==> src/rtl/mem_addr_mux_nch.sv <==
// mem_addr_mux_nch: clocked N-source dual-rail address mux.
// Every input passes through a synchroniser. A DATA or NULL wavefront must then
// hold steady for STABLE_CYC samples before it is registered, and a four-phase
// ack handshake runs with the downstream stage. Encoding faults set a sticky flag.
module mem_addr_mux_nch #(
  parameter int ADDR_BITS   = 4,
  parameter int N_SRC       = 2,
  parameter int SEL_BITS    = 1,
  parameter int SYNC_STAGES = 2,
  parameter int STABLE_CYC  = 2,
  parameter int CNT_W       = 8
) (
  input  logic                         clk,
  input  logic                         rst_n,
  input  logic [2*SEL_BITS-1:0]        sel,
  input  logic [N_SRC*2*ADDR_BITS-1:0] addr_in,
  input  logic                         ack_next,
  output logic [2*ADDR_BITS-1:0]       addr_out,
  output logic                         ack,
  output logic                         err,
  input  logic                         err_clr,
  output logic [CNT_W-1:0]             xfer_cnt
);

  localparam int AW = 2*ADDR_BITS;
  localparam int SW = 2*SEL_BITS;
  localparam int QW = $clog2(STABLE_CYC+1);
  localparam logic [SEL_BITS:0] N_SRC_L = (SEL_BITS+1)'(N_SRC);
  localparam logic [QW-1:0]     Q_ONE   = QW'(1);
  localparam logic [QW-1:0]     Q_MAX   = QW'(STABLE_CYC);
  localparam bit                SINGLE  = (STABLE_CYC == 1);

  typedef enum logic [1:0] {NULL_WAIT, DATA_QUAL, DATA_HOLD, NULL_QUAL} state_t;

  state_t state;

  logic [SYNC_STAGES-1:0][SW-1:0]       sel_sync;
  logic [SYNC_STAGES-1:0][N_SRC*AW-1:0] addr_sync;
  logic [SYNC_STAGES-1:0]               ackn_sync;

  logic [SW-1:0]       s_sel;
  logic [N_SRC*AW-1:0] s_addr;
  logic                s_ackn;

  logic [SEL_BITS-1:0] idx, snap_idx, lidx;
  logic [AW-1:0]       snap_word, src_word, hold_word;
  logic [QW-1:0]       qcnt, cnt_inc;
  logic                sel_complete, sel_illegal, idx_in_range;
  logic                data_complete, null_complete, in_hold, err_event;

  // Select the word of source k; out-of-range indices read as NULL.
  function automatic logic [AW-1:0] pick(input logic [N_SRC*AW-1:0] bus,
                                         input logic [SEL_BITS-1:0] k);
    logic [AW-1:0] res;
    res = '0;
    for (int j = 0; j < N_SRC; j++)
      if ({1'b0, k} == (SEL_BITS+1)'(j)) res = bus[j*AW +: AW];
    return res;
  endfunction

  // A word is complete when every pair has exactly one rail high.
  function automatic logic word_complete(input logic [AW-1:0] w);
    logic res;
    res = 1'b1;
    for (int i = 0; i < ADDR_BITS; i++)
      if (w[2*i+1] == w[2*i]) res = 1'b0;
    return res;
  endfunction

  // A word is illegal when any pair has both rails high.
  function automatic logic word_illegal(input logic [AW-1:0] w);
    logic res;
    res = 1'b0;
    for (int i = 0; i < ADDR_BITS; i++)
      if (w[2*i+1] & w[2*i]) res = 1'b1;
    return res;
  endfunction

  // Shift every asynchronous input through its synchroniser chain.
  always_ff @(posedge clk or negedge rst_n) begin
    if (!rst_n) begin
      sel_sync  <= '0;
      addr_sync <= '0;
      ackn_sync <= '0;
    end else begin
      sel_sync  <= {sel_sync[SYNC_STAGES-2:0], sel};
      addr_sync <= {addr_sync[SYNC_STAGES-2:0], addr_in};
      ackn_sync <= {ackn_sync[SYNC_STAGES-2:0], ack_next};
    end
  end

  assign s_sel  = sel_sync[SYNC_STAGES-1];
  assign s_addr = addr_sync[SYNC_STAGES-1];
  assign s_ackn = ackn_sync[SYNC_STAGES-1];

  // Decode the synced select: completeness, illegality and the binary index.
  always_comb begin
    sel_complete = 1'b1;
    sel_illegal  = 1'b0;
    idx          = '0;
    for (int i = 0; i < SEL_BITS; i++) begin
      if (s_sel[2*i+1] == s_sel[2*i]) sel_complete = 1'b0;
      if (s_sel[2*i+1] & s_sel[2*i])  sel_illegal  = 1'b1;
      idx[i] = s_sel[2*i+1];
    end
  end

  assign idx_in_range  = ({1'b0, idx} < N_SRC_L);
  assign src_word      = pick(s_addr, idx);
  assign hold_word     = pick(s_addr, lidx);
  assign data_complete = sel_complete & idx_in_range & word_complete(src_word);
  assign null_complete = (s_sel == '0) & (hold_word == '0);
  assign in_hold       = (state == DATA_HOLD) || (state == NULL_QUAL);
  assign cnt_inc       = (qcnt == Q_MAX) ? qcnt : qcnt + Q_ONE;

  // While DATA is held, the latched source is the one monitored for faults.
  assign err_event = sel_illegal | (sel_complete & ~idx_in_range) |
                     (in_hold ? word_illegal(hold_word)
                              : (sel_complete & idx_in_range & word_illegal(src_word)));

  // Sticky error flag; a new fault wins over a clear in the same cycle.
  always_ff @(posedge clk or negedge rst_n) begin
    if (!rst_n)         err <= 1'b0;
    else if (err_event) err <= 1'b1;
    else if (err_clr)   err <= 1'b0;
  end

  // Handshake FSM: qualify DATA, hold it, qualify NULL, release and count.
  always_ff @(posedge clk or negedge rst_n) begin
    if (!rst_n) begin
      state     <= NULL_WAIT;
      addr_out  <= '0;
      ack       <= 1'b0;
      xfer_cnt  <= '0;
      qcnt      <= '0;
      snap_idx  <= '0;
      snap_word <= '0;
      lidx      <= '0;
    end else begin
      case (state)
        NULL_WAIT: begin
          if (data_complete) begin
            snap_idx  <= idx;
            snap_word <= src_word;
            qcnt      <= Q_ONE;
            if (SINGLE && !s_ackn) begin
              state    <= DATA_HOLD;
              addr_out <= src_word;
              ack      <= 1'b1;
              lidx     <= idx;
            end else begin
              state <= DATA_QUAL;
            end
          end
        end
        DATA_QUAL: begin
          if (err_event || !data_complete || idx != snap_idx || src_word != snap_word) begin
            state <= NULL_WAIT;
          end else begin
            qcnt <= cnt_inc;
            if (cnt_inc == Q_MAX && !s_ackn) begin
              state    <= DATA_HOLD;
              addr_out <= snap_word;
              ack      <= 1'b1;
              lidx     <= snap_idx;
            end
          end
        end
        DATA_HOLD: begin
          if (null_complete && s_ackn) begin
            qcnt <= Q_ONE;
            if (SINGLE) begin
              state    <= NULL_WAIT;
              addr_out <= '0;
              ack      <= 1'b0;
              xfer_cnt <= xfer_cnt + CNT_W'(1);
            end else begin
              state <= NULL_QUAL;
            end
          end
        end
        NULL_QUAL: begin
          if (!null_complete) begin
            state <= DATA_HOLD;
          end else begin
            qcnt <= cnt_inc;
            if (cnt_inc == Q_MAX) begin
              state    <= NULL_WAIT;
              addr_out <= '0;
              ack      <= 1'b0;
              xfer_cnt <= xfer_cnt + CNT_W'(1);
            end
          end
        end
        default: state <= NULL_WAIT;
      endcase
    end
  end

endmodule

==> config.mk <==
export PLATFORM = ihp-sg13g2
export DESIGN_NAME = mem_addr_mux_nch
export DESIGN_NICKNAME = d
export VERILOG_FILES = /design/src/rtl/mem_addr_mux_nch.sv
export SDC_FILE = /design/constraint.sdc
export NUM_CORES = 1
export LEC_CHECK = 0
export ABC_CLOCK_PERIOD_IN_PS = 3800
export BUFFER_PORTS_ARGS = -buffer_cell sg13g2_buf_4
export CAP_MARGIN = 20
export CORE_MARGIN = 20
export CORE_UTILIZATION = 50
export CTS_CLUSTER_DIAMETER = 120
export DETAILED_ROUTE_END_ITERATION = 12
export GPL_ROUTABILITY_DRIVEN = 0
export PLACE_DENSITY = 0.71
export SLEW_MARGIN = 20
export SYNTH_ARGS = -nofsm -noshare
export SYNTH_HDL_FRONTEND = slang
export SYNTH_SLANG_ARGS = --single-unit
==> constraint.sdc <==
create_clock -name clk -period 3.8 [get_ports clk]
set_clock_uncertainty 0.15 [all_clocks]
set_input_delay 0.95 -clock clk [delete_from_list [all_inputs] [get_ports clk]]
set_output_delay 0.95 -clock clk [all_outputs]
set_load 0.02 [all_outputs]
* Word level (Yosys, flattened, before mapping)
Cells that the tools add are included.
Storage, ports and cells: logic and storage cells 110, input port bits 22, output and inout port bits 18, register bits 70
Operators by class: mux-type cells 41, reduce and logical (&&, ||, !) cells 19, bitwise gates (word level) 14, equality and inequality tests 20, add/sub/neg operators 2
Operators by type and width (count):
- 8-bit two-way mux | 6
- 1-bit two-way mux | 21
- 2-bit two-way mux | 10
- 2-bit case mux with 4 select lines | 2
- 8-bit case mux with 2 select lines | 1
- 1-bit AND | 12
- 8-bit by 1-bit adder with 8-bit output (second input constant) | 1
- 2-bit equality test (second input constant) | 4
- 8-bit zero test | 1
- 2-bit inequality test (second input constant) | 4
- 8-bit inequality test | 1
- 4-bit AND reduction | 2
- 3-bit AND reduction | 2
- 1-bit equality test | 5
- 5-bit AND reduction | 1
- 2-bit zero test | 2
- 1-bit logical OR | 4
- 2-bit by 1-bit inequality test with 1-bit output (second input constant) | 2
- 2-bit nonzero test | 2
- 3-bit by 2-bit inequality test with 1-bit output (second input constant) | 1
- 3-bit inequality test (second input constant) | 1
- 2-bit by 1-bit adder with 2-bit output (second input constant) | 1
- 2-bit by 1-bit equality test with 1-bit output (second input constant) | 1
- 1-bit logical AND | 2
- other kinds (6) | 7

* Depth between registers and ports, before layout
Gate-level depths: netlist (run 1).
depth after elaboration 14, depth in mapped cells 10, depth with buffers taken out 7

* Least setup slack after synthesis (run 1)
No wires, ideal clock.
path type reg-to-reg, start point reg sel_sync, in the netlist s_sel[1], end point reg lidx, setup time 0.122 ns, stages on the path, launching flop included 9, arrival 1.514 ns, path buffers 2, data required time 3.528 ns, clock period less this slack 1.785 ns, setup slack 2.015 ns, path through dfrbpq_1 > buf_16 > buf_8 > mux2_1 > xor2_1 > nor4_1 > nand4_1 > nor4_2 > mux2_1
Between the ends: cells in the longest elaborated chain, start to end 14, elaborated cells between the ends (all ways) 33, those cells by class eq/ne: 7; mux: 12; bitwise: 9; reduce/logical: 5
Ends and longest elaborated chain:
- start, declared | line 37 | logic [SYNC_STAGES-1:0][SW-1:0] sel_sync;
- start signal, assigned | line 86 | sel_sync <= {sel_sync[SYNC_STAGES-2:0], sel};
- 8-bit two-way mux | line 57 | if ({1'b0, k} == (SEL_BITS+1)'(j)) res = bus[j*AW +: AW];
- 1-bit AND | line 75 | if (w[2*i+1] & w[2*i]) res = 1'b1;
- 1-bit two-way mux (4 in series) | line 75
- 1-bit AND | line 119 | : (sel_complete & idx_in_range & word_illegal(src_word)));
- 1-bit two-way mux | line 118 | (in_hold ? word_illegal(hold_word)
- 1-bit OR | line 117 | assign err_event = sel_illegal | (sel_complete & ~idx_in_range) |
- 1-bit logical OR (2 in series) | line 157 | if (err_event || !data_complete || idx != snap_idx || src_word != snap_word) begin
- 1-bit logical OR (*) | line 157
- 1-bit NOT (no source line) (*)
- 3-bit AND reduction (no source line) (*)
- end signal, assigned | line 150 | lidx <= idx;
- end signal, assigned | line 165 | lidx <= snap_idx;
- end, declared | line 45 | logic [SEL_BITS-1:0] idx, snap_idx, lidx;
Every way passes the cells marked *; elsewhere a longest branch is shown, timed or not. A chain may end at the register's enable or synchronous reset.

* Worst setup path in the final report (run 1)
start point reg sel_sync, in the netlist s_sel[1], end point reg addr_out[3]
Between the ends: cells in the longest elaborated chain, start to end 14, elaborated cells between the ends (all ways) 36, those cells by class eq/ne: 9; mux: 12; bitwise: 9; reduce/logical: 6
Ends and longest elaborated chain:
- 8-bit two-way mux | line 57
- 1-bit AND | line 75
- 1-bit two-way mux (4 in series) | line 75
- 1-bit AND | line 119
- 1-bit two-way mux | line 118
- 1-bit OR | line 117
- 1-bit logical OR (3 in series) | line 157
- 2-bit inequality test (no source line)
- 5-bit AND reduction (no source line) (*)
- end signal, assigned | line 148 | addr_out <= src_word;
- end signal, assigned | line 163 | addr_out <= snap_word;
- end, declared | line 18 | output logic [2*ADDR_BITS-1:0] addr_out,
Marks and branches as above.

==> impl_metrics.tcl, run 1 <==
set metrics [dict create \
    status "finished with violations" \
    violations "max-fanout violations" \
    hold_violations 0 \
    synth-compound-area-share_pct 7.084 \
    required_ns 3.84 \
    pre_cts_ws_ns 1.649 \
    synth_comb_area_leader "simple AND/OR/NAND/NOR gates" \
    syn_area_per_cell_sq_um 22.19 \
    viasPerCell 5.994 \
    grt_first_pass_wirelength_microns 11900 \
    die_w_microns 141.7 \
    yosysWarningCount 1 \
    synthXorXnorAreaFrac_pct 5.053 \
    rows 26 \
    dieArea_sq_um 20080 \
    drc 0 \
    cp_data_arrival_time_ns 2.23 \
    fin_tns_setup_ns 0 \
    final_cell_mix "dfrbpq_1 (70), buf_4 (40), nand2_1 (26), inv_1 (24), o21ai_1 (17)" \
    num_vias 1858 \
    drv_fanout 1 \
    path_cells "buf_1 > mux2_2 > a221oi_1 > nand4_1 > or4_1 > a22oi_1 > o21ai_1" \
    cp_max_fo 8 \
    synth_simple_gate_area_share_pct 13.54 \
    cts_buffers 17 \
    worst_slack_ns 1.613 \
    drt_iter0_drc 81 \
    yosys.area.top_type "dfrbpq_1" \
    path_delay_family "compound AO/OA/AOI/OAI gates" \
    core_sq_um 9954 \
    ys_seq_area_share_pct 66.32 \
    slowest_delay_ns 0.29 \
    routed-wl-metal4_microns 105 \
    cts_tree "built" \
    drive_gt1_share_pct 19.03 \
    drt_wl_total_microns 7400 \
    hold_buffers 0 \
    grt_usage_pct 5.439 \
    clk_pin_slew_ns 0.03 \
    max_slew_margin_pct 85.96 \
    report.final.slew_viol_count 0 \
    peakVddDrop_uv 6714 \
    yosys.area.top_type_share_pct 66.32 \
    wl_metal3_microns 3114 \
    n_antenna_cell 0 \
    crit_type "register to register" \
    max-clock-path-buffers 2 \
    cts.sinks 70 \
    grt_overflow 0 \
    ys_ff_latch 70 \
    cts-root-buf "buf_4" \
    post_cts_resized 0 \
    clk-insertion-delay-late_ns 0.33 \
    synth_area_sq_um 5171 \
    htree_levels 4 \
    placed_cells 283 \
    rsz0062_at_grt "false" \
    cap_violations 0 \
    cp-start-kind "register" \
    grt_pass1_vias 1915 \
    leakage_uw 0.2747 \
    dp_hpwl_microns 5499 \
    tightest_slew_ns 0.3519 \
    port_buffers 39 \
    final.period_utilization_pct 57.55 \
    start_util_pct 51.95 \
    wire_per_inst_microns 23.87 \
    critPathSlowestCell "a22oi_1" \
    fin_cells 310 \
    netlist_top_cells_area "dfrbpq_1 (66%), mux2_1 (4.2%), nand2_1 (3.6%)" \
    post_cts.repair.setup_buffers 0 \
    area_growth_syn_to_layout_pct 20.04 \
    syn_nets 255 \
    hold_class "register to register" \
    layout_commonest_cell "dfrbpq_1" \
    period_minus_slack_ns 2.187 \
    worst-path-buf-inv 1 \
    power.density_nw_per_um2 282.2 \
    layout.nets 324 \
    n_tap_cell 0 \
    die_y_microns 141.7 \
    syn_inst 233 \
    wl_metal2_microns 4175 \
    setup_viol 0 \
    ys_types 30 \
    max_clock_freq_ghz 0.4572 \
    drtAntennaViolNets 0 \
    grt_antenna_before_repair 0 \
    cp-end-kind "register" \
    ios 40 \
    grt_max_degree 17 \
    drt-pass1-iter-count 4 \
    synth.area.mux_share_pct 4.597 \
]
==> cell families (layout without fill, tap and decap cells) <==
family                 after synthesis  in the layout
AO/OA/AOI/OAI                       36             36
XOR/XNOR                            18             18
buffers and inverters               20             97
flip-flops                          70             70
multiplexers                        13             13
AND/OR/NAND/NOR                     76             76
==> path summary, 6_finish.rpt <==
path | from | slack, ns | endpoint | depth (start not counted)
worst min register to register | addr_sync[10] | 0.04 | s_addr[10] | 0
min in group asynchronous | rst_n | 0.67 | lidx | 1
worst max register to register | s_sel[1] | 1.61 | addr_out[3] | 7
max in group asynchronous | rst_n | 2.07 | addr_out[6] | 4
worst max-delay path | s_sel[1] | 1.61 | addr_out[3] | 7
worst min-delay path | addr_sync[10] | 0.04 | s_addr[10] | 0
==> state kept, by name, summed over array words and instances (netlist names) <==
| signal | flops |
|---|---|
| addr_out | 8 |
| s_addr | 16 |
| ack | 1 |
| lidx | 1 |
| ackn_sync | 2 |
| xfer_cnt | 8 |
| sel_sync | 2 |
| s_sel | 2 |
| state | 2 |
| snap_idx | 1 |
| snap_word | 8 |
| err | 1 |
| qcnt | 2 |
| addr_sync | 16 |
==> power by group <==
group | internal, uW | switching (uW) | total [uW]
Sequential | 1070 | 41.0 | 1110
Clock | 325 | 196 | 521
Combinational | 63.6 | 54.6 | 118
==> synthesized netlist by cell type <==
cell      number
a21o_1         2
a21oi_1        7
a221oi_1       4
a22oi_1        6
and2_1         2
and4_1         2
buf_1          2
buf_16         1
buf_2          1
buf_8          1
dfrbpq_1      70
inv_1         14
inv_2          1
mux2_1        12
mux2_2         1
nand2_1       26
nand2b_1       1
nand3_1       11
nand3b_1       1
nand4_1        5
nor2_1        10
nor3_1         2
nor4_1         8
nor4_2         1
o21ai_1       17
or2_1          2
or3_1          1
or4_1          4
xnor2_1        8
xor2_1        10
==> per-stage QoR <==
step                cell area (sq um)  hold slack [ns]  util [%]  total power [uW]
finish                           6207          0.04190     62.36              1752
global route                     6207          0.04118     62.36              1806
CTS                              6207          0.04288     62.36              1762
detailed placement               5761          0.03422     57.87              1239
global placement                 5761          0.03372     57.87              1237
floorplan                        5171          0.03358         -              1193
==> metal layers <==
layer	track usage, %	share of wire, %	vias up
Metal2	14.36	56	810
Metal3	8.179	42	21
Metal4	0	1.4	2
Metal5	0	0.068	-
Metal1	-	-	1025
==> area by class of cell <==
| type | instances | area (sq um) |
|---|---|---|
| repair buffers | 55 | 682.2 |
| fillers | 504 | 3747 |
| clock inverters | 10 | 54.43 |
| inverters | 15 | 83.46 |
| clock buffers | 17 | 391.9 |
| flip-flops and latches | 70 | 3429 |
| multi-input cells | 143 | 1566 |
Power figures use the tool's default switching activity.
==> run 2: changes to the inputs <==
- ABC_CLOCK_PERIOD_IN_PS: 3800 -> 1800
- PLACE_DENSITY: 0.71 -> 0.74
- clock period: 3.8 -> 1.8 ns (I/O delays scaled with it)
==> impl_metrics.tcl, run 2 (synthesized netlist as in run 1, its figures left out) <==
set metrics [dict create \
    n_tap_cell 0 \
    final_util_pct 65.40 \
    clk_pin_slew_ns 0.03 \
    critPathSlowestCell "nor4_2" \
    peakVddDrop_uv 5682 \
    violations "max-fanout violations, negative setup slack" \
    drt_iter0_drc 82 \
    htree_levels 4 \
    r2r-start "s_sel[1]" \
    ff2ff_setup_slack_ns -0.02 \
    top_usage_layer "Metal2" \
    final.period_utilization_pct 100.8 \
    hold_class "register to register" \
    period_minus_slack_ns 1.815 \
    endpoint "lidx" \
    cp_data_arrival_time_ns 1.87 \
    drive_gt1_share_pct 24.85 \
    cts.sinks 70 \
    hold_violations 0 \
    die_y_microns 141.7 \
    rsz0062_at_grt "true" \
    crit_cells 9 \
    n_antenna_cell 0 \
    max_slew_margin_pct 91.36 \
    crit_type "register to register" \
    hold_buffers 0 \
    status "finished with violations" \
    cts-root-buf "buf_4" \
    path_cells "buf_2 > mux2_1 > xor2_1 > nor4_1 > nand4_1 > buf_2 > nor4_2 > buf_1 > mux2_1" \
    place_area_sq_um 5946 \
    cp_max_fo 3 \
    max-clock-path-buffers 2 \
    postLayoutCellArea_sq_um 6510 \
    report.final.slew_viol_count 0 \
    port_buffers 39 \
    grt_first_pass_wirelength_microns 12270 \
    cp-end-kind "register" \
    comb_power_share_pct 7.4 \
    grt_max_degree 17 \
    setup_viol 1 \
    p_switching_uw 632.1 \
    drv_fanout 1 \
    worst_slack_ns -0.01513 \
    reg2reg_depth 9 \
    core_sq_um 9954 \
    cap_violations 0 \
    metal4_usage_pct 0 \
    grt_usage_pct 5.674 \
    dieArea_sq_um 20080 \
    min_path_cells 0 \
    crit_start "s_sel[1]" \
    metal3_usage_pct 8.624 \
    hold_ws_ns 0.03897 \
    ios 40 \
    start_util_pct 51.95 \
    rr_endpoint "lidx" \
    viasPerCell 5.889 \
    p_int_uw 3098 \
    rows 26 \
    die_w_microns 141.7 \
    power.density_nw_per_um2 572.9 \
    worst-path-buf-inv 3 \
    path_delay_family "simple AND/OR/NAND/NOR gates" \
    drc 0 \
    p_clk_share_pct 29.5 \
    p_sw_share_pct 16.95 \
    wire_per_inst_microns 22.91 \
    leakage_uw 0.2605 \
    seqPwrFrac_pct 63.2 \
    drtAntennaViolNets 0 \
    grt_overflow 0 \
    nFillCells 484 \
    dp_hpwl_microns 5596 \
    required_ns 1.86 \
    grt_pass1_vias 2062 \
    layout.nets 348 \
    drt_wl_total_microns 7653 \
    num_vias 1967 \
    cts_buffers 17 \
    clk-insertion-delay-late_ns 0.33 \
    pre_cts_ws_ns -0.04683 \
    cts_tree "built" \
    cp-start-kind "register" \
    area_growth_syn_to_layout_pct 25.89 \
    slowest_delay_ns 0.21 \
    final_cell_mix "dfrbpq_1 (69), buf_4 (40), buf_1 (29), inv_1 (24), buf_8 (20)" \
    tightest_slew_ns 0.2167 \
    grt_antenna_before_repair 0 \
    layout_commonest_cell "dfrbpq_1" \
    grtUsagemetal2_pct 14.86 \
    drt-pass1-iter-count 4 \
    max_clock_freq_ghz 0.5509 \
]
==> run 2: cell types whose count changed in the layout (fill, tap and decap cells not counted), moves of 2 or more <==
cell and change:
buf_8 +4, buf_1 +13, mux2_1 -2, nand2_1 -7, buf_2 +7, nand2_2 +7
mux2_2 +2
==> run 2: power by group through the flow <==
stage,sequential (uW),combinational [uW],clock (uW)
after floorplan,2340,176,0
final,2360,276,1100
after detailed placement,2370,259,0
after global placement,2370,255,0
after global routing,2370,305,1180
after CTS,2350,261,1130
==> run 2: per-stage QoR <==
stage | std cells | power (uW) | TNS (ns)
global placement | 301 | 2623 | 0
detailed placement | 301 | 2626 | -0.1779
finish | 334 | 3730 | -0.01513
CTS | 330 | 3736 | 0
global route | 334 | 3859 | -1.134
floorplan | 233 | 2518 | 0
==> run 2: how the worst min path moves through the flow <==
stage                   end  slack, ns    startpoint
2_1_floorplan  ackn_sync[1]       0.03  ackn_sync[0]
3_3_place_gp      s_addr[2]       0.03  addr_sync[2]
3_5_place_dp      s_addr[1]       0.03  addr_sync[1]
4_1_cts           s_addr[5]       0.04  addr_sync[5]
5_1_grt        addr_sync[1]       0.01    addr_in[1]
6_report          s_addr[5]       0.04  addr_sync[5]
==> run 2: timing repair <==
item | 4_1_cts | 5_1_grt
setup buffers | 2 | 6
resized for setup | 0 | 19
gates cloned | 0 | 0
pin swaps | 2 | 7
setup endpoints to repair | 9 | 19
==> run 2: routing by layer <==
| metal | vias up | part of all wire [%] | wire, microns |
|---|---|---|---|
| Metal5 | - | 0 | 0 |
| Metal4 | 0 | 2.1 | 157 |
| Metal3 | 33 | 42 | 3212 |
| Metal2 | 867 | 56 | 4283 |
| Metal1 | 1067 | - | - |
==> run 2: layout make-up <==
type                            count  area [sq um]  share of cell area [%]
Clock inverter                     10         54.43                  0.8361
Clock buffer                       17         391.9                   6.020
Multi-Input combinational cell    143          1615                   24.80
Timing Repair Buffer               79         934.4                   14.35
Sequential cell                    70          3431                   52.70
Inverter                           15         83.46                   1.282
